Note: the PDK is modified. The flow below ran on ASAP7 with modified .lib files, in which the cells' delays, pin capacitances and power were randomly rescaled. The results are therefore not those of the original ASAP7. The other PDK files (.lef, .gds, wire RC) are unchanged.

[config.mk]
export PLATFORM = asap7
export DESIGN_NAME = led_mode_ctrl
export DESIGN_NICKNAME = d
export VERILOG_FILES = /design/src/rtl/led_mode_ctrl.sv
export SDC_FILE = /design/constraint.sdc
export NUM_CORES = 1
export LEC_CHECK = 0
export ABC_AREA = 1
export ABC_CLOCK_PERIOD_IN_PS = 700
export BUFFER_PORTS_ARGS = -buffer_cell BUFx2_ASAP7_75t_R
export CORE_MARGIN = 2
export CORE_UTILIZATION = 40
export CORNER = TC
export CTS_CLUSTER_SIZE = 10
export DETAILED_ROUTE_END_ITERATION = 8
export PLACE_DENSITY = 0.7
export SYNTH_ARGS = -nofsm -noshare
export SYNTH_HDL_FRONTEND = slang
export SYNTH_SLANG_ARGS = --single-unit
export TC_NLDM_LIB_FILES = /design/modified/asap7sc7p5t_AO_RVT_TT_nldm_211120.lib /design/modified/asap7sc7p5t_INVBUF_RVT_TT_nldm_220122.lib /design/modified/asap7sc7p5t_OA_RVT_TT_nldm_211120.lib /design/modified/asap7sc7p5t_SIMPLE_RVT_TT_nldm_211120.lib /design/modified/asap7sc7p5t_SEQ_RVT_TT_nldm_220123.lib
[constraint.sdc]
# times in ps, capacitances in fF
create_clock -name clk -period 700 [get_ports clk]
set_input_delay 35 -clock clk [delete_from_list [all_inputs] [get_ports clk]]
set_output_delay 35 -clock clk [all_outputs]
set_load 0.5 [all_outputs]
[src/rtl/led_mode_ctrl.sv]
// Multi-channel LED mode controller: per-channel 3-bit mode from switches, shared blink/breathe timebase.
// Build option: define LED_DEBOUNCE_EN to filter the synchronised switch bus before modes load.
module led_mode_ctrl #(
  parameter int NUM_CH       = 4,
  parameter int TICK_DIV     = 25_000_000,
  parameter int SLOW_TICKS   = 2,
  parameter int FAST_TICKS   = 1,
  parameter int PWM_W        = 8,
  parameter int DEBOUNCE_CYC = 1_000_000
) (
  input  logic                  clk,
  input  logic                  rst,
  input  logic [3*NUM_CH-1:0]   sw,
  input  logic [PWM_W-1:0]      duty,
  output logic [NUM_CH-1:0]     led
);

  localparam int PRE_W  = $clog2(TICK_DIV);
  localparam int SLOW_W = $clog2(SLOW_TICKS + 1);
  localparam int FAST_W = $clog2(FAST_TICKS + 1);
  localparam logic [PWM_W-1:0] LVL_MAX = '1;

  typedef enum logic {BR_UP, BR_DOWN} br_state_t;

  logic [3*NUM_CH-1:0] sw_s1, sw_s2, mode_reg;
  logic [PRE_W-1:0]    pre;
  logic                tick;
  logic [SLOW_W-1:0]   slow_cnt;
  logic [FAST_W-1:0]   fast_cnt;
  logic                slow_ph, fast_ph;
  logic [PWM_W-1:0]    pwm_cnt;
  logic [PWM_W-1:0]    lvl, lvl_nxt;
  br_state_t           br_state, br_state_nxt;
  logic                pwm_on, breathe_on;
  logic [NUM_CH-1:0]   led_nxt;

  function automatic logic mode_out(input logic [2:0] mode, input logic slow,
                                    input logic fast, input logic pwm, input logic breathe);
    case (mode)
      3'd1:    return 1'b1;
      3'd2:    return slow;
      3'd3:    return fast;
      3'd4:    return ~slow;
      3'd5:    return pwm;
      3'd6:    return breathe;
      default: return 1'b0;
    endcase
  endfunction

  // Stage: two-flop synchroniser on the whole switch bus
  always_ff @(posedge clk) begin
    if (rst) begin
      sw_s1 <= '0;
      sw_s2 <= '0;
    end else begin
      sw_s1 <= sw;
      sw_s2 <= sw_s1;
    end
  end

  // Stage: mode registers
`ifdef LED_DEBOUNCE_EN
  localparam int DB_W = $clog2(DEBOUNCE_CYC + 1);
  logic [DB_W-1:0] db_cnt;

  // sw_s1 is what sw_s2 becomes next cycle, so a mismatch restarts the count as s2 changes;
  // the load then happens after sw_s2 has held one value for DEBOUNCE_CYC cycles.
  always_ff @(posedge clk) begin
    if (rst) begin
      db_cnt   <= '0;
      mode_reg <= '0;
    end else if (sw_s1 != sw_s2) begin
      db_cnt   <= '0;
    end else if (db_cnt == DB_W'(DEBOUNCE_CYC - 1)) begin
      mode_reg <= sw_s2;
    end else begin
      db_cnt   <= db_cnt + 1'b1;
    end
  end
`else
  always_ff @(posedge clk) begin
    if (rst) mode_reg <= '0;
    else     mode_reg <= sw_s2;
  end
`endif

  // Stage: shared timebase, blink phases and PWM counter
  assign tick = (pre == PRE_W'(TICK_DIV - 1));

  always_ff @(posedge clk) begin
    if (rst) begin
      pre      <= '0;
      slow_cnt <= '0;
      slow_ph  <= 1'b0;
      fast_cnt <= '0;
      fast_ph  <= 1'b0;
      pwm_cnt  <= '0;
    end else begin
      pwm_cnt <= pwm_cnt + 1'b1;
      pre     <= tick ? '0 : pre + 1'b1;
      if (tick) begin
        if (slow_cnt == SLOW_W'(SLOW_TICKS - 1)) begin
          slow_cnt <= '0;
          slow_ph  <= ~slow_ph;
        end else begin
          slow_cnt <= slow_cnt + 1'b1;
        end
        if (fast_cnt == FAST_W'(FAST_TICKS - 1)) begin
          fast_cnt <= '0;
          fast_ph  <= ~fast_ph;
        end else begin
          fast_cnt <= fast_cnt + 1'b1;
        end
      end
    end
  end

  // Stage: breathe level; the turn-around step leaves each endpoint for exactly one tick
  always_ff @(posedge clk) begin
    if (rst) begin
      br_state <= BR_UP;
      lvl      <= '0;
    end else begin
      br_state <= br_state_nxt;
      lvl      <= lvl_nxt;
    end
  end

  always_comb begin
    br_state_nxt = br_state;
    lvl_nxt      = lvl;
    if (tick) begin
      case (br_state)
        BR_UP: begin
          if (lvl == LVL_MAX) begin
            br_state_nxt = BR_DOWN;
            lvl_nxt      = lvl - 1'b1;
          end else begin
            lvl_nxt      = lvl + 1'b1;
          end
        end
        BR_DOWN: begin
          if (lvl == '0) begin
            br_state_nxt = BR_UP;
            lvl_nxt      = lvl + 1'b1;
          end else begin
            lvl_nxt      = lvl - 1'b1;
          end
        end
        default: begin
          br_state_nxt = BR_UP;
          lvl_nxt      = '0;
        end
      endcase
    end
  end

  // Stage: per-channel decode and registered LED drive
  assign pwm_on     = (pwm_cnt < duty);
  assign breathe_on = (pwm_cnt < lvl);

  always_comb begin
    led_nxt = '0;
    for (int i = 0; i < NUM_CH; i++) begin
      led_nxt[i] = mode_out(mode_reg[3*i +: 3], slow_ph, fast_ph, pwm_on, breathe_on);
    end
  end

  always_ff @(posedge clk) begin
    if (rst) led <= '0;
    else     led <= led_nxt;
  end

endmodule
[asap7_excerpts/config.mk]
# Excerpt of asap7/config.mk
# A value set with ?= is a default, which the design's own settings replace.
export DONT_USE_CELLS          = *x1p*_ASAP7* *xp*_ASAP7*
export DONT_USE_CELLS          += SDF* ICG*
export IO_PLACER_H             ?= M4
export IO_PLACER_V             ?= M5
export MIN_ROUTING_LAYER       ?= M2
export MIN_CLK_ROUTING_LAYER   ?= M4
export MAX_ROUTING_LAYER       ?= M7
[asap7_excerpts/tech.lef]
# Excerpt of asap7/lef/asap7_tech_1x_201209.lef
LAYER M2
  TYPE ROUTING ;
  DIRECTION HORIZONTAL ;
  WIDTH 0.018 ;
  PITCH 0.045 0.036 ;
END M2
LAYER M3
  TYPE ROUTING ;
  DIRECTION VERTICAL ;
  PITCH 0.036 ;
  WIDTH 0.018 ;
END M3
LAYER M4
  TYPE ROUTING ;
  DIRECTION HORIZONTAL ;
  PITCH 0.048 ;
  WIDTH 0.024 ;
END M4
LAYER M5
  TYPE ROUTING ;
  DIRECTION VERTICAL ;
  PITCH 0.048 ;
  WIDTH 0.024 ;
END M5
LAYER M6
  TYPE ROUTING ;
  DIRECTION HORIZONTAL ;
  PITCH 0.064 ;
  WIDTH 0.032 ;
END M6
LAYER M7
  TYPE ROUTING ;
  DIRECTION VERTICAL ;
  PITCH 0.064 ;
  WIDTH 0.032 ;
  TYPE ROUTING ;
  DIRECTION VERTICAL ;
END M7
# Excerpt of asap7/lef/asap7sc7p5t_28_R_1x_220121a.lef
SITE asap7sc7p5t
  CLASS CORE ;
  SIZE 0.054 BY 0.270 ;
END asap7sc7p5t
[asap7_excerpts/setRC.tcl]
# Excerpt of asap7/setRC.tcl
# kohm/um and fF/um, for estimates until the routed wires are extracted.
set_layer_rc -layer M2 -resistance 4.62311E-02 -capacitance 1.84542E-01
set_layer_rc -layer M3 -resistance 3.63251E-02 -capacitance 1.53955E-01
set_layer_rc -layer M4 -resistance 2.03083E-02 -capacitance 1.89434E-01
set_layer_rc -layer M5 -resistance 1.93005E-02 -capacitance 1.71593E-01
set_layer_rc -layer M6 -resistance 1.18619E-02 -capacitance 1.76146E-01
set_layer_rc -layer M7 -resistance 1.25311E-02 -capacitance 1.47030E-01
set_wire_rc -signal -resistance 3.23151E-02 -capacitance 1.73323E-01
set_wire_rc -clock -resistance 5.13971E-02 -capacitance 1.44549E-01
[asap7_excerpts/modified/cells.lib]
/* modified .lib: these are not the original PDK's values */
/* An excerpt, not the whole library; the values are the modified ones that the flow read. It holds,
   for a selection of cell families, the type with the most total area after synthesis of run 1. It
   also covers part of the worst setup path after synthesis of run 1. Some of that path's arcs have
   their delay table, with only the index points near the path's slews and loads. The other tables
   are samples, cut to their first index points. Units and nominal conditions, the same in each
   file, are given once. Everything else is left out. */
/* /design/modified/asap7sc7p5t_AO_RVT_TT_nldm_211120.lib (modified) */
library (asap7sc7p5t_AO_RVT_TT_nldm_211120) {
  delay_model : table_lookup;
  capacitive_load_unit (1,ff);
  leakage_power_unit : "1pW";
  time_unit : "1ps";
  voltage_unit : "1V";
  nom_voltage : 0.7;
  lu_table_template (delay_template_7x7_x1) {
    variable_1 : input_net_transition;
    variable_2 : total_output_net_capacitance;
  }
  cell (AOI21x1_ASAP7_75t_R) {
    area : 0.11664;
    leakage_power () {
      value : 63.4795;
    }
    pin (Y) {
      direction : output;
      function : "(!A1 * !B) + (!A2 * !B)";
      max_capacitance : 23.04;
      timing () {
        related_pin : "A1";
        timing_sense : negative_unate;
        timing_type : combinational;
        cell_rise (delay_template_7x7_x1) {
          index_1 ("5, 10");
          index_2 ("0.36, 0.72");
          values ( \
            "8.71743, 10.3477", \
            "10.0481, 11.6629" \
          );
        }
      }
    }
    pin (A1) {
      direction : input;
      capacitance : 0.912266;
    }
    pin (A2) {
      direction : input;
      capacitance : 0.789897;
    }
    pin (B) {
      direction : input;
      capacitance : 0.930183;
    }
  }
}
/* /design/modified/asap7sc7p5t_INVBUF_RVT_TT_nldm_220122.lib (modified) */
library (asap7sc7p5t_INVBUF_RVT_TT_nldm_211120) {
  lu_table_template (delay_template_7x7_x1) {
    variable_1 : input_net_transition;
    variable_2 : total_output_net_capacitance;
  }
  cell (BUFx12f_ASAP7_75t_R) {
    area : 0.26244;
    pin (Y) {
      direction : output;
      function : "A";
      max_capacitance : 368.64;
      timing () {
        related_pin : "A";
        timing_sense : positive_unate;
        timing_type : combinational;
        cell_fall (delay_template_7x7_x1) {
          index_1 ("10, 20, 40");
          index_2 ("5.76, 11.52");
          values ( \
            "21.7457, 24.586", \
            "25.947, 28.7768", \
            "33.1066, 36.0299" \
          );
        }
      }
    }
    pin (A) {
      direction : input;
      capacitance : 2.24916;
    }
  }
  cell (BUFx2_ASAP7_75t_R) {
    area : 0.0729;
    leakage_power () {
      value : 62.756;
    }
    pin (Y) {
      direction : output;
      function : "A";
      max_capacitance : 92.16;
    }
    pin (A) {
      direction : input;
      capacitance : 0.512908;
    }
  }
  cell (INVx1_ASAP7_75t_R) {
    area : 0.04374;
    leakage_power () {
      value : 24.5562;
    }
    pin (Y) {
      direction : output;
      function : "!A";
      max_capacitance : 46.08;
    }
    pin (A) {
      direction : input;
      capacitance : 0.737714;
    }
  }
  cell (INVx2_ASAP7_75t_R) {
    area : 0.05832;
    pin (Y) {
      direction : output;
      function : "!A";
      max_capacitance : 92.16;
      timing () {
        related_pin : "A";
        timing_sense : negative_unate;
        timing_type : combinational;
        cell_rise (delay_template_7x7_x1) {
          index_1 ("5, 10, 20");
          index_2 ("1.44, 2.88");
          values ( \
            "8.0519, 11.6743", \
            "10.2664, 13.8724", \
            "13.7277, 18.3758" \
          );
        }
      }
    }
    pin (A) {
      direction : input;
      capacitance : 1.41944;
    }
  }
}
/* /design/modified/asap7sc7p5t_OA_RVT_TT_nldm_211120.lib (modified) */
library (asap7sc7p5t_OA_RVT_TT_nldm_211120) {
  lu_table_template (delay_template_7x7_x1) {
    variable_1 : input_net_transition;
    variable_2 : total_output_net_capacitance;
  }
  cell (OA21x2_ASAP7_75t_R) {
    area : 0.10206;
    pin (Y) {
      direction : output;
      function : "(A1 * B) + (A2 * B)";
      max_capacitance : 92.16;
      timing () {
        related_pin : "A1";
        timing_sense : positive_unate;
        timing_type : combinational;
        cell_rise (delay_template_7x7_x1) {
          index_1 ("5, 10");
          index_2 ("1.44, 2.88, 5.76");
          values ( \
            "35.549, 41.7645, 52.5524", \
            "38.1122, 44.3235, 55.0981" \
          );
        }
      }
    }
    pin (A1) {
      direction : input;
      capacitance : 0.538043;
    }
    pin (A2) {
      direction : input;
      capacitance : 0.567344;
    }
    pin (B) {
      direction : input;
      capacitance : 0.555474;
    }
  }
  cell (OAI21x1_ASAP7_75t_R) {
    area : 0.11664;
    leakage_power () {
      value : 103.663;
    }
    pin (Y) {
      direction : output;
      function : "(!A1 * !A2) + (!B)";
      max_capacitance : 46.08;
    }
    pin (A1) {
      direction : input;
      capacitance : 1.07903;
    }
    pin (A2) {
      direction : input;
      capacitance : 0.923922;
    }
    pin (B) {
      direction : input;
      capacitance : 1.21317;
    }
  }
}
/* /design/modified/asap7sc7p5t_SIMPLE_RVT_TT_nldm_211120.lib (modified) */
library (asap7sc7p5t_SIMPLE_RVT_TT_nldm_211120) {
  lu_table_template (delay_template_7x7_x1) {
    variable_1 : input_net_transition;
    variable_2 : total_output_net_capacitance;
  }
  power_lut_template (power_template_7x7_x1) {
    variable_1 : input_transition_time;
    variable_2 : total_output_net_capacitance;
  }
  cell (AND2x4_ASAP7_75t_R) {
    area : 0.1458;
    pin (Y) {
      direction : output;
      function : "(A * B)";
      max_capacitance : 184.32;
      timing () {
        related_pin : "B";
        timing_sense : positive_unate;
        timing_type : combinational;
        cell_rise (delay_template_7x7_x1) {
          index_1 ("5, 10, 20");
          index_2 ("2.88, 5.76, 11.52");
          values ( \
            "19.2359, 22.9362, 29.4012", \
            "20.7843, 24.4719, 30.9417", \
            "24.0784, 27.7566, 34.2255" \
          );
        }
      }
    }
    pin (A) {
      direction : input;
      capacitance : 0.879625;
    }
    pin (B) {
      direction : input;
      capacitance : 0.848319;
    }
  }
  cell (AND3x1_ASAP7_75t_R) {
    area : 0.08748;
    leakage_power () {
      value : 77.5852;
    }
    pin (Y) {
      direction : output;
      function : "(A * B * C)";
      max_capacitance : 46.08;
    }
    pin (A) {
      direction : input;
      capacitance : 0.507189;
    }
    pin (B) {
      direction : input;
      capacitance : 0.475593;
    }
    pin (C) {
      direction : input;
      capacitance : 0.474969;
    }
  }
  cell (MAJx2_ASAP7_75t_R) {
    area : 0.13122;
    leakage_power () {
      value : 145.514;
    }
    pin (Y) {
      direction : output;
      function : "(A * B) + (A * C) + (B * C)";
      max_capacitance : 92.16;
      timing () {
        related_pin : "A";
        timing_sense : positive_unate;
        timing_type : combinational;
        cell_rise (delay_template_7x7_x1) {
          index_1 ("5, 10, 20");
          index_2 ("1.44, 2.88, 5.76");
          values ( \
            "35.7627, 42.1086, 52.8836", \
            "38.1971, 44.5304, 55.3049", \
            "43.5353, 49.8439, 60.617" \
          );
        }
      }
    }
    pin (A) {
      direction : input;
      capacitance : 0.513951;
    }
    pin (B) {
      direction : input;
      capacitance : 0.969831;
    }
    pin (C) {
      direction : input;
      capacitance : 0.824749;
    }
  }
  cell (NAND2x1_ASAP7_75t_R) {
    area : 0.08748;
    leakage_power () {
      value : 72.9884;
    }
    pin (Y) {
      direction : output;
      function : "(!A) + (!B)";
      max_capacitance : 46.08;
      timing () {
        related_pin : "A";
        timing_sense : negative_unate;
        timing_type : combinational;
        cell_fall (delay_template_7x7_x1) {
          index_1 ("20, 40, 80");
          index_2 ("1.44, 2.88, 5.76");
          values ( \
            "15.2434, 20.4017, 30.0033", \
            "18.9186, 24.9482, 35.5858", \
            "23.795, 31.5116, 44.288" \
          );
        }
      }
      internal_power () {
        related_pin : "B";
        rise_power (power_template_7x7_x1) {
          index_1 ("5, 10, 20");
          index_2 ("0.72, 1.44");
          values ( \
            "0.186139, 0.193544", \
            "0.178816, 0.184618", \
            "0.171572, 0.175986" \
          );
        }
      }
    }
    pin (A) {
      direction : input;
      capacitance : 1.0892;
    }
    pin (B) {
      direction : input;
      capacitance : 1.08936;
    }
  }
  cell (NOR2x1_ASAP7_75t_R) {
    area : 0.08748;
    leakage_power () {
      value : 35.287;
    }
    pin (Y) {
      direction : output;
      function : "(!A * !B)";
      max_capacitance : 46.08;
      timing () {
        related_pin : "A";
        timing_sense : negative_unate;
        timing_type : combinational;
        cell_rise (delay_template_7x7_x1) {
          index_1 ("5, 10");
          index_2 ("0.72, 1.44");
          values ( \
            "16.2383, 21.1471", \
            "18.869, 23.8165" \
          );
        }
      }
    }
    pin (A) {
      direction : input;
      capacitance : 1.13154;
    }
    pin (B) {
      direction : input;
      capacitance : 1.14941;
    }
  }
  cell (OR3x1_ASAP7_75t_R) {
    area : 0.08748;
    leakage_power () {
      value : 74.0899;
    }
    pin (Y) {
      direction : output;
      function : "(A) + (B) + (C)";
      max_capacitance : 46.08;
      internal_power () {
        related_pin : "C";
        rise_power (power_template_7x7_x1) {
          index_1 ("5, 10, 20");
          index_2 ("0.72, 1.44, 2.88");
          values ( \
            "0.105292, 0.109698, 0.113498", \
            "0.10141, 0.105734, 0.110224", \
            "0.0973694, 0.10075, 0.104445" \
          );
        }
      }
    }
    pin (A) {
      direction : input;
      capacitance : 0.567849;
    }
    pin (B) {
      direction : input;
      capacitance : 0.53094;
    }
    pin (C) {
      direction : input;
      capacitance : 0.531214;
    }
  }
  cell (OR4x1_ASAP7_75t_R) {
    area : 0.10206;
    pin (Y) {
      direction : output;
      function : "(A) + (B) + (C) + (D)";
      max_capacitance : 46.08;
      timing () {
        related_pin : "A";
        timing_sense : positive_unate;
        timing_type : combinational;
        cell_fall (delay_template_7x7_x1) {
          index_1 ("10, 20");
          index_2 ("1.44, 2.88, 5.76");
          values ( \
            "33.685, 39.7667, 49.9179", \
            "35.837, 41.8947, 52.057" \
          );
        }
      }
    }
    pin (A) {
      direction : input;
      capacitance : 0.572328;
    }
    pin (B) {
      direction : input;
      capacitance : 0.529781;
    }
    pin (C) {
      direction : input;
      capacitance : 0.525866;
    }
    pin (D) {
      direction : input;
      capacitance : 0.544543;
    }
  }
  cell (XNOR2x2_ASAP7_75t_R) {
    area : 0.16038;
    leakage_power () {
      value : 153.749;
    }
    pin (Y) {
      direction : output;
      function : "(A * B) + (!A * !B)";
      max_capacitance : 92.16;
      timing () {
        related_pin : "A";
        timing_sense : positive_unate;
        timing_type : combinational;
        when : "B";
        cell_rise (delay_template_7x7_x1) {
          index_1 ("5, 10");
          index_2 ("1.44, 2.88, 5.76");
          values ( \
            "29.0473, 33.9495, 42.368", \
            "30.5789, 35.4804, 43.9006" \
          );
        }
      }
    }
    pin (A) {
      direction : input;
      capacitance : 1.01156;
    }
    pin (B) {
      direction : input;
      capacitance : 0.977962;
    }
  }
}
/* /design/modified/asap7sc7p5t_SEQ_RVT_TT_nldm_220123.lib (modified) */
library (asap7sc7p5t_SEQ_RVT_TT_nldm_220123) {
  lu_table_template (delay_template_7x7) {
    variable_1 : input_net_transition;
    variable_2 : total_output_net_capacitance;
  }
  power_lut_template (passive_power_template_7x1) {
    variable_1 : input_transition_time;
  }
  cell (DFFHQNx1_ASAP7_75t_R) {
    area : 0.2916;
    leakage_power () {
      value : 126.355;
    }
    pin (QN) {
      direction : output;
      function : "IQN";
      max_capacitance : 46.08;
      timing () {
        related_pin : "CLK";
        timing_sense : non_unate;
        timing_type : rising_edge;
        cell_fall (delay_template_7x7) {
          index_1 ("5, 10");
          index_2 ("0.72, 1.44, 2.88, 5.76");
          values ( \
            "55.3837, 61.7675, 71.9128, 87.0729", \
            "57.5051, 63.8871, 74.0334, 89.194" \
          );
        }
      }
    }
    pin (CLK) {
      direction : input;
      capacitance : 0.427262;
      internal_power () {
        when : "(!D * !QN)";
        fall_power (passive_power_template_7x1) {
          index_1 ("5, 10");
          values ( \
            "0.608267, 0.604629" \
          );
        }
      }
    }
    pin (D) {
      direction : input;
      capacitance : 0.50294;
    }
    ff (IQN,IQNN) {
      clocked_on : "CLK";
      next_state : "!D";
    }
  }
}
# results with the modified .lib
# Yosys cells after proc, flatten, opt, wreduce, memory -nomap -nowiden
# Cells that the tools add are included.
# op_classes
add_sub_neg	6
n_lt_le_gt_ge	2
bitwise_logic	4
eq_ne	27
reduce_logical	4
muxes	12
# op_table
op	n
== test 3 bit, second input constant	12
adder 25 x 1 -> 25 bit, second input constant	1
== test 25 bit, second input constant	1
== test 3 x 2 -> 1 bit, second input constant	8
case mux 1 bit (6 select lines)	4
adder 8 x 1 -> 8 bit, second input constant	2
< comparator 8 bit	2
2-to-1 mux 8 bit	2
case mux 8 bit (2 select lines)	1
== test 3 x 1 -> 1 bit, second input constant	4
== test 8 bit, second input constant	1
logical NOT 8 bit	1
subtractor 8 x 1 -> 8 bit, second input constant	1
NOT 1 bit	4
AND reduction 2 bit	2
2-to-1 mux 1 bit	3
adder 2 x 1 -> 2 bit, second input constant	1
== test 2 x 1 -> 1 bit, second input constant	1
2-to-1 mux 2 bit	1
case mux 1 bit (2 select lines)	1
OR reduction 2 bit	1
adder 1 bit, second input constant	1
# totals
elab_cells	67
out_inout_bits	4
reg_bits	87
inputBits	22

# Longest topological paths before layout
# Gate-level depths: netlist of run 1.
# logic_depth
ltp_word	3
mapped_depth	10
mapped_depth_nobuf	9

# Worst setup path after synthesis of run 1
# OpenSTA, ideal clock, no wires.
# synth_path
path_kind	register -> register
from	register pre[13]
to	register slow_cnt[0]
period_less_slack_ps	321.2
t_arrival_ps	303.6
t_required_ps	682.4
setup_slack_ps	378.8
setup_time_ps	17.6
n_path_buf	1
path_stages_with_launch	10
cell_sequence	DFFHQNx1 -> INVx1 -> NAND2x1 -> OR3x1 -> OR4x1 -> OR2x6 -> BUFx12f -> INVx2 -> OA21x2 -> AND2x4
# synth_via
elab_chain_cells	1
# synth_rtl
item	line_no	text
from (decl)	26	logic [PRE_W-1:0] pre;
from (signal assigned)	100	pre <= tick ? '0 : pre + 1'b1;
== test 25 bit	88	assign tick = (pre == PRE_W'(TICK_DIV - 1));
to (signal assigned)	106	slow_cnt <= slow_cnt + 1'b1;
to (decl)	28	logic [SLOW_W-1:0] slow_cnt;
# No other way between the ends.
# A chain may end at the register's enable or synchronous reset.

# Worst setup path after layout of run 1
# layout_path
from	register pre[13]
to	register pre[22]
# layout_via
elab_chain_cells	2
elab_cells_between_ends	3
cone_classes	1 x add/sub; 1 x eq/ne; 1 x reduce/logical
# layout_rtl
item
parallel branches: the longest is 2 deep, another holds adder 25 x 1 -> 25 bit
# Several ways; the timed one is not identified.

# Use of the excerpt's cells after synthesis of run 1
# synth_cell_usage
cell_type	n	total_area_um2
DFFHQNx1	86	25.078
OR3x1	56	4.899
NAND2x1	50	4.374
AOI21x1	33	3.849
AND3x1	36	3.149
INVx1	69	3.018
NOR2x1	27	2.362
OR4x1	14	1.429
XNOR2x2	7	1.123
BUFx2	15	1.094
OAI21x1	6	0.700
AND2x4	4	0.583
BUFx12f	1	0.262
MAJx2	2	0.262
OA21x2	2	0.204
INVx2	3	0.175
other types (19)	96	10.148
all cells	507	62.709

# Slew, load and delay along the worst setup path after synthesis of run 1
# OpenSTA, ideal clock, no wires.
# synth_path_start
path_kind	register -> register
launch_clk_at_ps	0.0
# synth_path_arcs
cell_type	pins	edges	input_slew_ps	fanout	load_cap_fF	arc_delay_ps	t_out_ps
DFFHQNx1	CLK -> QN	rise -> fall	0.0	4	2.85	69.6	69.6
INVx1	A -> Y	fall -> rise	42.4	2	1.60	27.3	96.9
NAND2x1	A -> Y	rise -> fall	31.3	6	3.86	26.4	123.3
OR3x1	A -> Y	fall -> fall	34.7	1	0.57	30.3	153.6
OR4x1	A -> Y	fall -> fall	10.6	2	1.53	34.2	187.8
OR2x6	B -> Y	fall -> fall	18.2	4	4.95	28.8	216.6
BUFx12f	A -> Y	fall -> fall	12.8	10	7.77	23.9	240.5
INVx2	A -> Y	fall -> rise	11.8	1	0.53	8.5	249.0
OA21x2	A1 -> Y	rise -> rise	7.5	1	0.85	34.3	283.2
AND2x4	B -> Y	rise -> rise	17.9	1	0.50	20.3	303.6
# synth_path_end
t_arrival_ps	303.6
t_required_ps	682.4
setup_slack_ps	378.8

# results with the modified .lib
==> results_dict.tcl, run 1 <==
set metrics [dict create \
    status "finished clean" \
    grt_pass1_vias 3895 \
    crit_chain "INVx1 > NAND2x1 > OR3x1 > OR4x1 > OR2x6 > AND2x4 > INVx3 > AO21x1 > AOI21x1" \
    grt_start_max_net_pins 40 \
    crit_type "register to register" \
    rsz0062_at_grt "false" \
    ctsRootBufferMaster "BUFx4" \
    num_antenna_cells 0 \
    ir_worst_vdd_v 0.00160 \
    cellPowerDensity_nw_per_um2 3730 \
    core_um2 151 \
    hold_ws_ps 12.4 \
    cts_resized 0 \
    synth_cell_types 35 \
    cts_setup_buffers 0 \
    num_vias 4082 \
    clock_path_buffers 2 \
    max_stage_delay_ps 84 \
    yosysMostFrequentCell "DFFHQNx1" \
    cp_num_buf_inv 2 \
    sw_frac_of_total 0.241 \
    synthesis.area_um2 62.7 \
    p_seq_frac 0.617 \
    syn_area_per_cell_um2 0.124 \
    port_buffers 25 \
    clk_pin_slew_ps 33 \
    clock-sinks 86 \
    ys_ff_latch 86 \
    async_reset_ff_frac 0 \
    track_usage 0.0481 \
    synth_top_area_share 0.400 \
    internal_power_mw 0.195 \
    fmax_ghz 2.75 \
    cap_violations 0 \
    cp_top_family "simple AND/OR/NAND/NOR gates" \
    dieArea_um2 273 \
    wl_per_cell_um 1.58 \
    drive_above_1_share 0.240 \
    finalCriticalPeriod_ps 364 \
    largest_reg_flops 25 \
    cts_tree "built" \
    dpl.hpwl_um 751 \
    yosys_warnings 1 \
    synth.largest_area_cell "DFFHQNx1" \
    finalCritPeriodShare 0.520 \
    max-slew-margin-rel 0.442 \
    dr.pass1.iters 3 \
    io_pins 26 \
    drcViolationCount 0 \
    postRouteAntennaNets 0 \
    ys.flop_type "DFFHQNx1" \
    clkPwrFrac 0.319 \
    pwr-share-comb 0.065 \
    synth_simple_gate_area_frac 0.334 \
    synth_compound_area_frac 0.145 \
    start_util 0.416 \
    cp_data_arrival_time_ps 436 \
    final_max_slew_viol_count 0 \
    cpMaxStageDelayCell "DFFHQNx1" \
    die_w_um 16.5 \
    hold_path_class "input port to register" \
    p_switching_mw 0.0619 \
    nets 571 \
    critPathLaunchType "register" \
    finClkSkew_ps 5.95 \
    synth_comb_area_leader "simple AND/OR/NAND/NOR gates" \
    synth_fp_nets 529 \
    synth-adder-area-share 0.00419 \
    top_register "pre" \
    routed_wirelength_mm 1.02 \
    synth_area_leaders "DFFHQNx1 40%, OR3x1 7.8%, NAND2x1 7.0%" \
    regArea_um2 25.1 \
    synthToLayoutAreaGrowth_pct 9.86 \
    clock_latency_ps 80 \
    core.rowCount 45 \
    synthCells 507 \
    drt-initial-drc-count 83 \
    place_congestion 0.524 \
    globalRoute.totalOverflow 0 \
    p_leak_nw 37.6 \
    grt_pass1_wl_mm 1.72 \
    multi_input_area_um2 32.5 \
    worst_pin_slew_ps 179 \
    cp-end-kind "register" \
    power_mw 0.257 \
    finalSetupViolations 0 \
    hold_viol 0 \
    numCtsBuffers 9 \
    nFillCells 741 \
    avgViaCountPerCell 6.34 \
    worstPathMaxFanout 19 \
    ys_top_cells_by_count "86 x DFFHQNx1, 69 x INVx1, 56 x OR3x1" \
    totalNegativeSetupSlack_ps 0 \
    yosysSeqAreaShare 0.400 \
    required_ps 773 \
    synthXorXnorAreaFrac 0.0358 \
    die_y_um 16.5 \
    cts-htree-levels 3 \
]
-- per-layer routing --
layer  track usage  routed length (um)
M2           0.103                 416
M4          0.0140                  55
M3           0.100                 514
M6               0                   0
M5          0.0157                  29
M7               0                   0
-- layout make-up --
type,instances,area share
sequential,86,0.364
clock inverter,6,0.00783
multi-input combinational,328,0.472
tap,90,0.0381
clock buffer,10,0.0159
timing repair buffer,51,0.0544
inverter,73,0.0474
-- per-stage QoR --
step | worst slack, ps | cell area (um2) | util | std cells
floorplan | 379 | 62.7 | - | 507
global placement | 361 | 65.5 | 0.434 | 604
detailed placement | 348 | 65.5 | 0.434 | 604
CTS | 341 | 68.9 | 0.457 | 644
global route | 325 | 68.9 | 0.457 | 644
finish | 336 | 68.9 | 0.457 | 644
-- what timing repair did --
action                                  in CTS  in global routing
endpoints found under the setup margin       0                  0
hold endpoints to repair                    12                  0
hold buffers                                24                  0
-- cell families after synthesis --
| logic type | count (synthesis) |
|---|---|
| compound gates | 81 |
| simple gates | 231 |
| fa+ha+maj | 2 |
| buf+inv | 93 |
| xor+xnor | 14 |
| flops | 86 |
-- cell usage in the layout, fill, tap and decap left out, types with 27 or more instances in the layout --
cell type   n
AND2x2     28
AND3x1     36
AO21x1     27
AOI21x1    33
BUFx2      49
DFFHQNx1   86
INVx1      69
NAND2x1    50
NOR2x1     27
OR3x1      56
-- power by group through the flow --
stage / clock network (mW) / registers (mW) / logic [mW]
2_1_floorplan: 0 / 0.165 / 0.0122
3_3_place_gp: 0 / 0.165 / 0.0143
3_5_place_dp: 0 / 0.165 / 0.0146
4_1_cts: 0.0834 / 0.159 / 0.0166
5_1_grt: 0.0882 / 0.159 / 0.0175
6_report: 0.0819 / 0.159 / 0.0166
-- final timing paths --
check | cells past startpoint | slack [ps] | end | from
max | 9 | 336 | pre[22]$_SDFF_PP0_ | pre[13]$_SDFF_PP0_
min | 4 | 12 | sw_s1[5]$_SDFF_PP0_ | sw[5]
max reg2reg | 9 | 336 | pre[22]$_SDFF_PP0_ | pre[13]$_SDFF_PP0_
min reg2reg | 1 | 66 | mode_reg[2]$_SDFF_PP0_ | sw_s2[2]$_SDFF_PP0_
-- worst reg2reg max path, stage delays in order, from the launching register on --
cell and delay [ps]:
DFFHQNx1 84, INVx1 30, NAND2x1 30, OR3x1 33, OR4x1 36, OR2x6 35
AND2x4 36, INVx3 38, AO21x1 25, AOI21x1 10
(Power assumes the default switching activity.)
==> run 2, diff against run 1 <==
--- a/config.mk
+++ b/config.mk
@@ -6,7 +6,7 @@
 export NUM_CORES = 1
 export LEC_CHECK = 0
 export ABC_AREA = 1
-export ABC_CLOCK_PERIOD_IN_PS = 700
+export ABC_CLOCK_PERIOD_IN_PS = 349
 export BUFFER_PORTS_ARGS = -buffer_cell BUFx2_ASAP7_75t_R
 export CORE_MARGIN = 2
 export CORE_UTILIZATION = 40
==> constraint.sdc (replaced) <==
# times in ps, capacitances in fF
create_clock -name clk -period 349 [get_ports clk]
set_input_delay 17.45 -clock clk [delete_from_list [all_inputs] [get_ports clk]]
set_output_delay 17.45 -clock clk [all_outputs]
set_load 0.5 [all_outputs]
# results with the modified .lib
==> results_dict.tcl, run 2 (synthesized netlist as in run 1, its figures left out) <==
set metrics [dict create \
    max_stage_delay_ps 90 \
    num_antenna_cells 0 \
    worst_pin_slew_ps 95.7 \
    r2r_end "lvl[4]$_SDFFE_PP0P_" \
    crit_chain "OR3x1 > OR3x1 > OR3x1 > INVx1 > AOI21x1 > NAND2x1 > NAND2x1 > AOI21x1 > AND2x4" \
    die_y_um 16.5 \
    avgViaCountPerCell 6.12 \
    core_um2 151 \
    min_from "sw[4]" \
    cts-htree-levels 3 \
    rr_worst_depth 9 \
    ctsRootBufferMaster "BUFx4" \
    grt_pass1_vias 4049 \
    pwr-share-comb 0.075 \
    die_w_um 16.5 \
    finalSetupViolations 0 \
    finClkSkew_ps 5.88 \
    power_mw 0.517 \
    sw_frac_of_total 0.249 \
    hold_end "sw_s1[4]$_SDFF_PP0_" \
    grt_start_max_net_pins 39 \
    worstReg2RegStart "lvl[2]$_SDFFE_PP0P_" \
    fmax_ghz 2.97 \
    grt_pass1_wl_mm 1.75 \
    fin_util 0.473 \
    clk_pin_slew_ps 33 \
    track_usage 0.0495 \
    finalCriticalPeriod_ps 336 \
    final_max_slew_viol_count 0 \
    critPathLaunchType "register" \
    worstPathMaxFanout 6 \
    reg2reg_slack_ps 13 \
    postRouteAntennaNets 0 \
    wl_per_cell_um 1.56 \
    ir_worst_vdd_v 0.00201 \
    num_vias 4123 \
    instances_no_fill 674 \
    crit_type "register to register" \
    dp.cells 619 \
    nets 601 \
    largest_reg_flops 25 \
    cpMaxStageDelayCell "DFFHQNx1" \
    dieArea_um2 273 \
    clkPwrFrac 0.312 \
    place_congestion 0.563 \
    nFillCells 736 \
    p_seq_frac 0.614 \
    io_pins 26 \
    routed_wirelength_mm 1.05 \
    numCtsBuffers 9 \
    dr.pass1.iters 2 \
    globalRoute.totalOverflow 0 \
    rsz0062_at_grt "false" \
    finalCritPeriodShare 0.964 \
    place_ws_ps 14.0 \
    post_dp_cell_area_um2 66.9 \
    hold_viol 0 \
    top_register "pre" \
    clock_path_buffers 2 \
    p_leak_nw 39.5 \
    clock-sinks 86 \
    p_switching_mw 0.128 \
    mostFrequentLayoutCell "DFFHQNx1" \
    core.rowCount 45 \
    port_buffers 25 \
    clock_latency_ps 80 \
    drive_above_1_share 0.279 \
    drt-initial-drc-count 167 \
    cp-end-kind "register" \
    dpl.hpwl_um 770 \
    final_cell_mix "86 x DFFHQNx1, 69 x INVx1, 62 x BUFx2, 56 x OR3x1, 50 x NAND2x1" \
    max-slew-margin-rel 0.701 \
    cap_violations 0 \
    cellPowerDensity_nw_per_um2 7240 \
    internal_power_mw 0.388 \
    cts_resized 0 \
    cp_data_arrival_time_ps 406 \
    hold-path-cell-count 5 \
    hold_ws_ps 14.0 \
    status "finished clean" \
    totalNegativeSetupSlack_ps 0 \
    path_common_cell "OR3x1" \
    synthToLayoutAreaGrowth_pct 13.7 \
    finalWorstSetupSlack_ps 12.6 \
    cts_tree "built" \
    hold_path_class "input port to register" \
    drcViolationCount 0 \
    start_util 0.416 \
    stdcell_area_um2 71.3 \
    required_ps 419 \
]
-- run 2: changes by cell type in the layout (fill, tap and decap cells not counted), sizes merged --
cell / previous run / this run
BUF: 61 / 90
INV: 79 / 80
-- run 2: timing repair --
action                                  CTS  global route
setup buffers                             0             2
endpoints found under the setup margin    0             5
hold buffers                             37             0
endpoints found under the hold margin    17             0
-- run 2: worst max path at each step --
stage | end | startpoint | depth (start not counted) | slack [ps]
2_1_floorplan | slow_cnt[0]$_SDFFE_PP0P_ | pre[13]$_SDFF_PP0_ | 9 | 28
3_3_place_gp | lvl[1]$_SDFFE_PP0P_ | pre[0]$_SDFF_PP0_ | 8 | 17
3_5_place_dp | lvl[1]$_SDFFE_PP0P_ | pre[0]$_SDFF_PP0_ | 8 | 14
4_1_cts | lvl[1]$_SDFFE_PP0P_ | pre[0]$_SDFF_PP0_ | 8 | 8
5_1_grt | lvl[4]$_SDFFE_PP0P_ | lvl[2]$_SDFFE_PP0P_ | 8 | 0.0003
6_report | lvl[4]$_SDFFE_PP0P_ | lvl[2]$_SDFFE_PP0P_ | 9 | 13
-- run 2: power by group through the flow --
stage                     registers [mW]  clock network [mW]  logic (mW)
after floorplan                    0.330                   0      0.0245
after global placement             0.330                   0      0.0311
after detailed placement           0.331                   0      0.0317
after CTS                          0.317               0.164      0.0379
after global routing               0.317               0.172      0.0406
final                              0.317               0.161      0.0385
-- run 2: layer usage --
layer | part of all wire | routed length (um) | up-vias | GRT usage
M6 | 0 | 0 | 0 | 0
M1 | - | - | 1806 | -
M5 | 0.033 | 35 | 0 | 0.0180
M3 | 0.51 | 535 | 112 | 0.103
M2 | 0.40 | 424 | 2180 | 0.102
M7 | 0 | 0 | - | 0
M4 | 0.051 | 54 | 25 | 0.0162
-- run 2: layout make-up --
cell class,count,area (um2),share of cell area
Clock buffer,9,0.919,0.0129
Clock inverter,7,0.642,0.00900
Inverter,73,3.27,0.0458
Multi-Input combinational cell,328,32.5,0.456
Sequential cell,86,25.1,0.352
Tap cell,90,2.62,0.0368
Timing Repair Buffer,81,6.24,0.0875
-- run 2: critical path, delay by kind of cell, from the launching register on --
| family | cells | cell delay [ps] |
|---|---|---|
| and+or+nand+nor | 6 | 176 |
| AOI/OAI and AO/OA | 2 | 43 |
| buffers and inverters | 1 | 14 |
| DFF | 1 | 90 |
==> run 3, diff against run 2 <==
--- a/config.mk
+++ b/config.mk
@@ -14,6 +14,7 @@
 export CTS_CLUSTER_SIZE = 10
 export DETAILED_ROUTE_END_ITERATION = 8
 export PLACE_DENSITY = 0.7
+export REMOVE_ABC_BUFFERS = 1
 export SYNTH_ARGS = -nofsm -noshare
 export SYNTH_HDL_FRONTEND = slang
 export SYNTH_SLANG_ARGS = --single-unit
# results with the modified .lib
==> results_dict.tcl, run 3 (synthesized netlist as in run 1, its figures left out) <==
set metrics [dict create \
    dr.pass1.iters 4 \
    required_ps 428 \
    dieArea_um2 273 \
    drt-initial-drc-count 69 \
    postRouteAntennaNets 0 \
    wl_per_cell_um 1.52 \
    worstPathMaxFanout 13 \
    crit_type "register to register" \
    avgViaCountPerCell 6.28 \
    top_register "pre" \
    critPathLaunchType "register" \
    drive_above_1_share 0.280 \
    finalCriticalPeriod_ps 337 \
    core.rowCount 45 \
    cts-htree-levels 3 \
    ir_worst_vdd_v 0.00213 \
    regArea_um2 25.1 \
    nFillCells 745 \
    stdcell_area_um2 71.8 \
    post_dp_cell_area_um2 66.8 \
    totalNegativeSetupSlack_ps 0 \
    cellPowerDensity_nw_per_um2 7390 \
    cts_tree "built" \
    ctsRootBufferMaster "BUFx4" \
    fmax_ghz 2.97 \
    cp_data_arrival_time_ps 416 \
    grt_pass1_vias 4116 \
    final_max_slew_viol_count 0 \
    core_um2 151 \
    rsz0062_at_grt "false" \
    clock_latency_ps 80 \
    drcViolationCount 0 \
    hold_viol 0 \
    port_buffers 25 \
    final_cell_mix "86 x DFFHQNx1, 69 x INVx1, 63 x BUFx2, 56 x OR3x1, 50 x NAND2x1" \
    numCtsBuffers 9 \
    start_util 0.416 \
    power_mw 0.530 \
    max-slew-margin-rel 0.750 \
    die_w_um 16.5 \
    synthToLayoutAreaGrowth_pct 14.5 \
    p_leak_nw 39.8 \
    nets 602 \
    finalSetupViolations 0 \
    multi_input_area_um2 32.5 \
    clock_path_buffers 2 \
    status "finished clean" \
    finClkSkew_ps 5.08 \
    mostFrequentLayoutCell "DFFHQNx1" \
    clock-sinks 86 \
    place_congestion 0.519 \
    clk_pin_slew_ps 33 \
    largest_reg_flops 25 \
    hold_path_class "input port to register" \
    cap_violations 0 \
    place_ws_ps 10.8 \
    finalWorstSetupSlack_ps 12.1 \
    routed_wirelength_mm 1.02 \
    die_y_um 16.5 \
    num_vias 4237 \
    finalCritPeriodShare 0.965 \
    grt_start_max_net_pins 33 \
    dpl.hpwl_um 753 \
    cp-end-kind "register" \
    io_pins 26 \
    worst_pin_slew_ps 80.1 \
    num_antenna_cells 0 \
    grt_pass1_wl_mm 1.71 \
    hold_ws_ps 11.7 \
    globalRoute.totalOverflow 0 \
    track_usage 0.0476 \
]
==> run 3: layout make-up <==
class,count,share of cell area
multi-input cells,328,0.453
flip-flops and latches,86,0.349
repair buffers,82,0.0904
inverters,73,0.0461
well taps,90,0.0366
clock buffers,10,0.0156
clock inverters,6,0.00853
==> run 3: what timing repair did <==
action,4_1_cts,5_1_grt
endpoints found under the hold margin,18,0
setup buffers,0,3
resized for setup,0,5
setup endpoints to repair,0,2
hold buffers,38,0
==> run 3: metal layers <==
layer	vias up	global-route usage	wire (um)
M7	-	0	0
M6	0	0	0
M5	0	0.0155	36
M4	30	0.0167	62
M3	147	0.104	529
M2	2252	0.0935	394
M1	1808	-	-
==> run 3: worst max-delay path, stage by stage, from the launching register on <==
cell and delay [ps]:
DFFHQNx1 82, OR3x1 40, OR3x1 40, OR3x2 44
OR2x6 35, AND2x4 33, BUFx6f 33, AND2x2 22
==> run 3: path summary, 6_finish.rpt <==
| check | start | to | slack [ps] | cells after the start |
|---|---|---|---|---|
| min reg2reg | sw_s1[8]$_SDFF_PP0_ | sw_s2[8]$_SDFF_PP0_ | 65 | 1 |
| max reg2reg | pre[0]$_SDFF_PP0_ | pre[9]$_SDFF_PP0_ | 12 | 7 |
| max | pre[0]$_SDFF_PP0_ | pre[9]$_SDFF_PP0_ | 12 | 7 |
| min | rst | sw_s2[9]$_SDFF_PP0_ | 12 | 4 |
==> run 3: metrics by stage <==
stage	std cells	util
floorplan	487	-
global placement	618	0.443
detailed placement	618	0.443
CTS	672	0.472
global route	675	0.476
finish	675	0.476
==> run 3: power by group <==
part | switching (mW) | internal (mW)
clock | 0.110 | 0.0647
sequential | 0.00431 | 0.313
combinational | 0.0175 | 0.0216
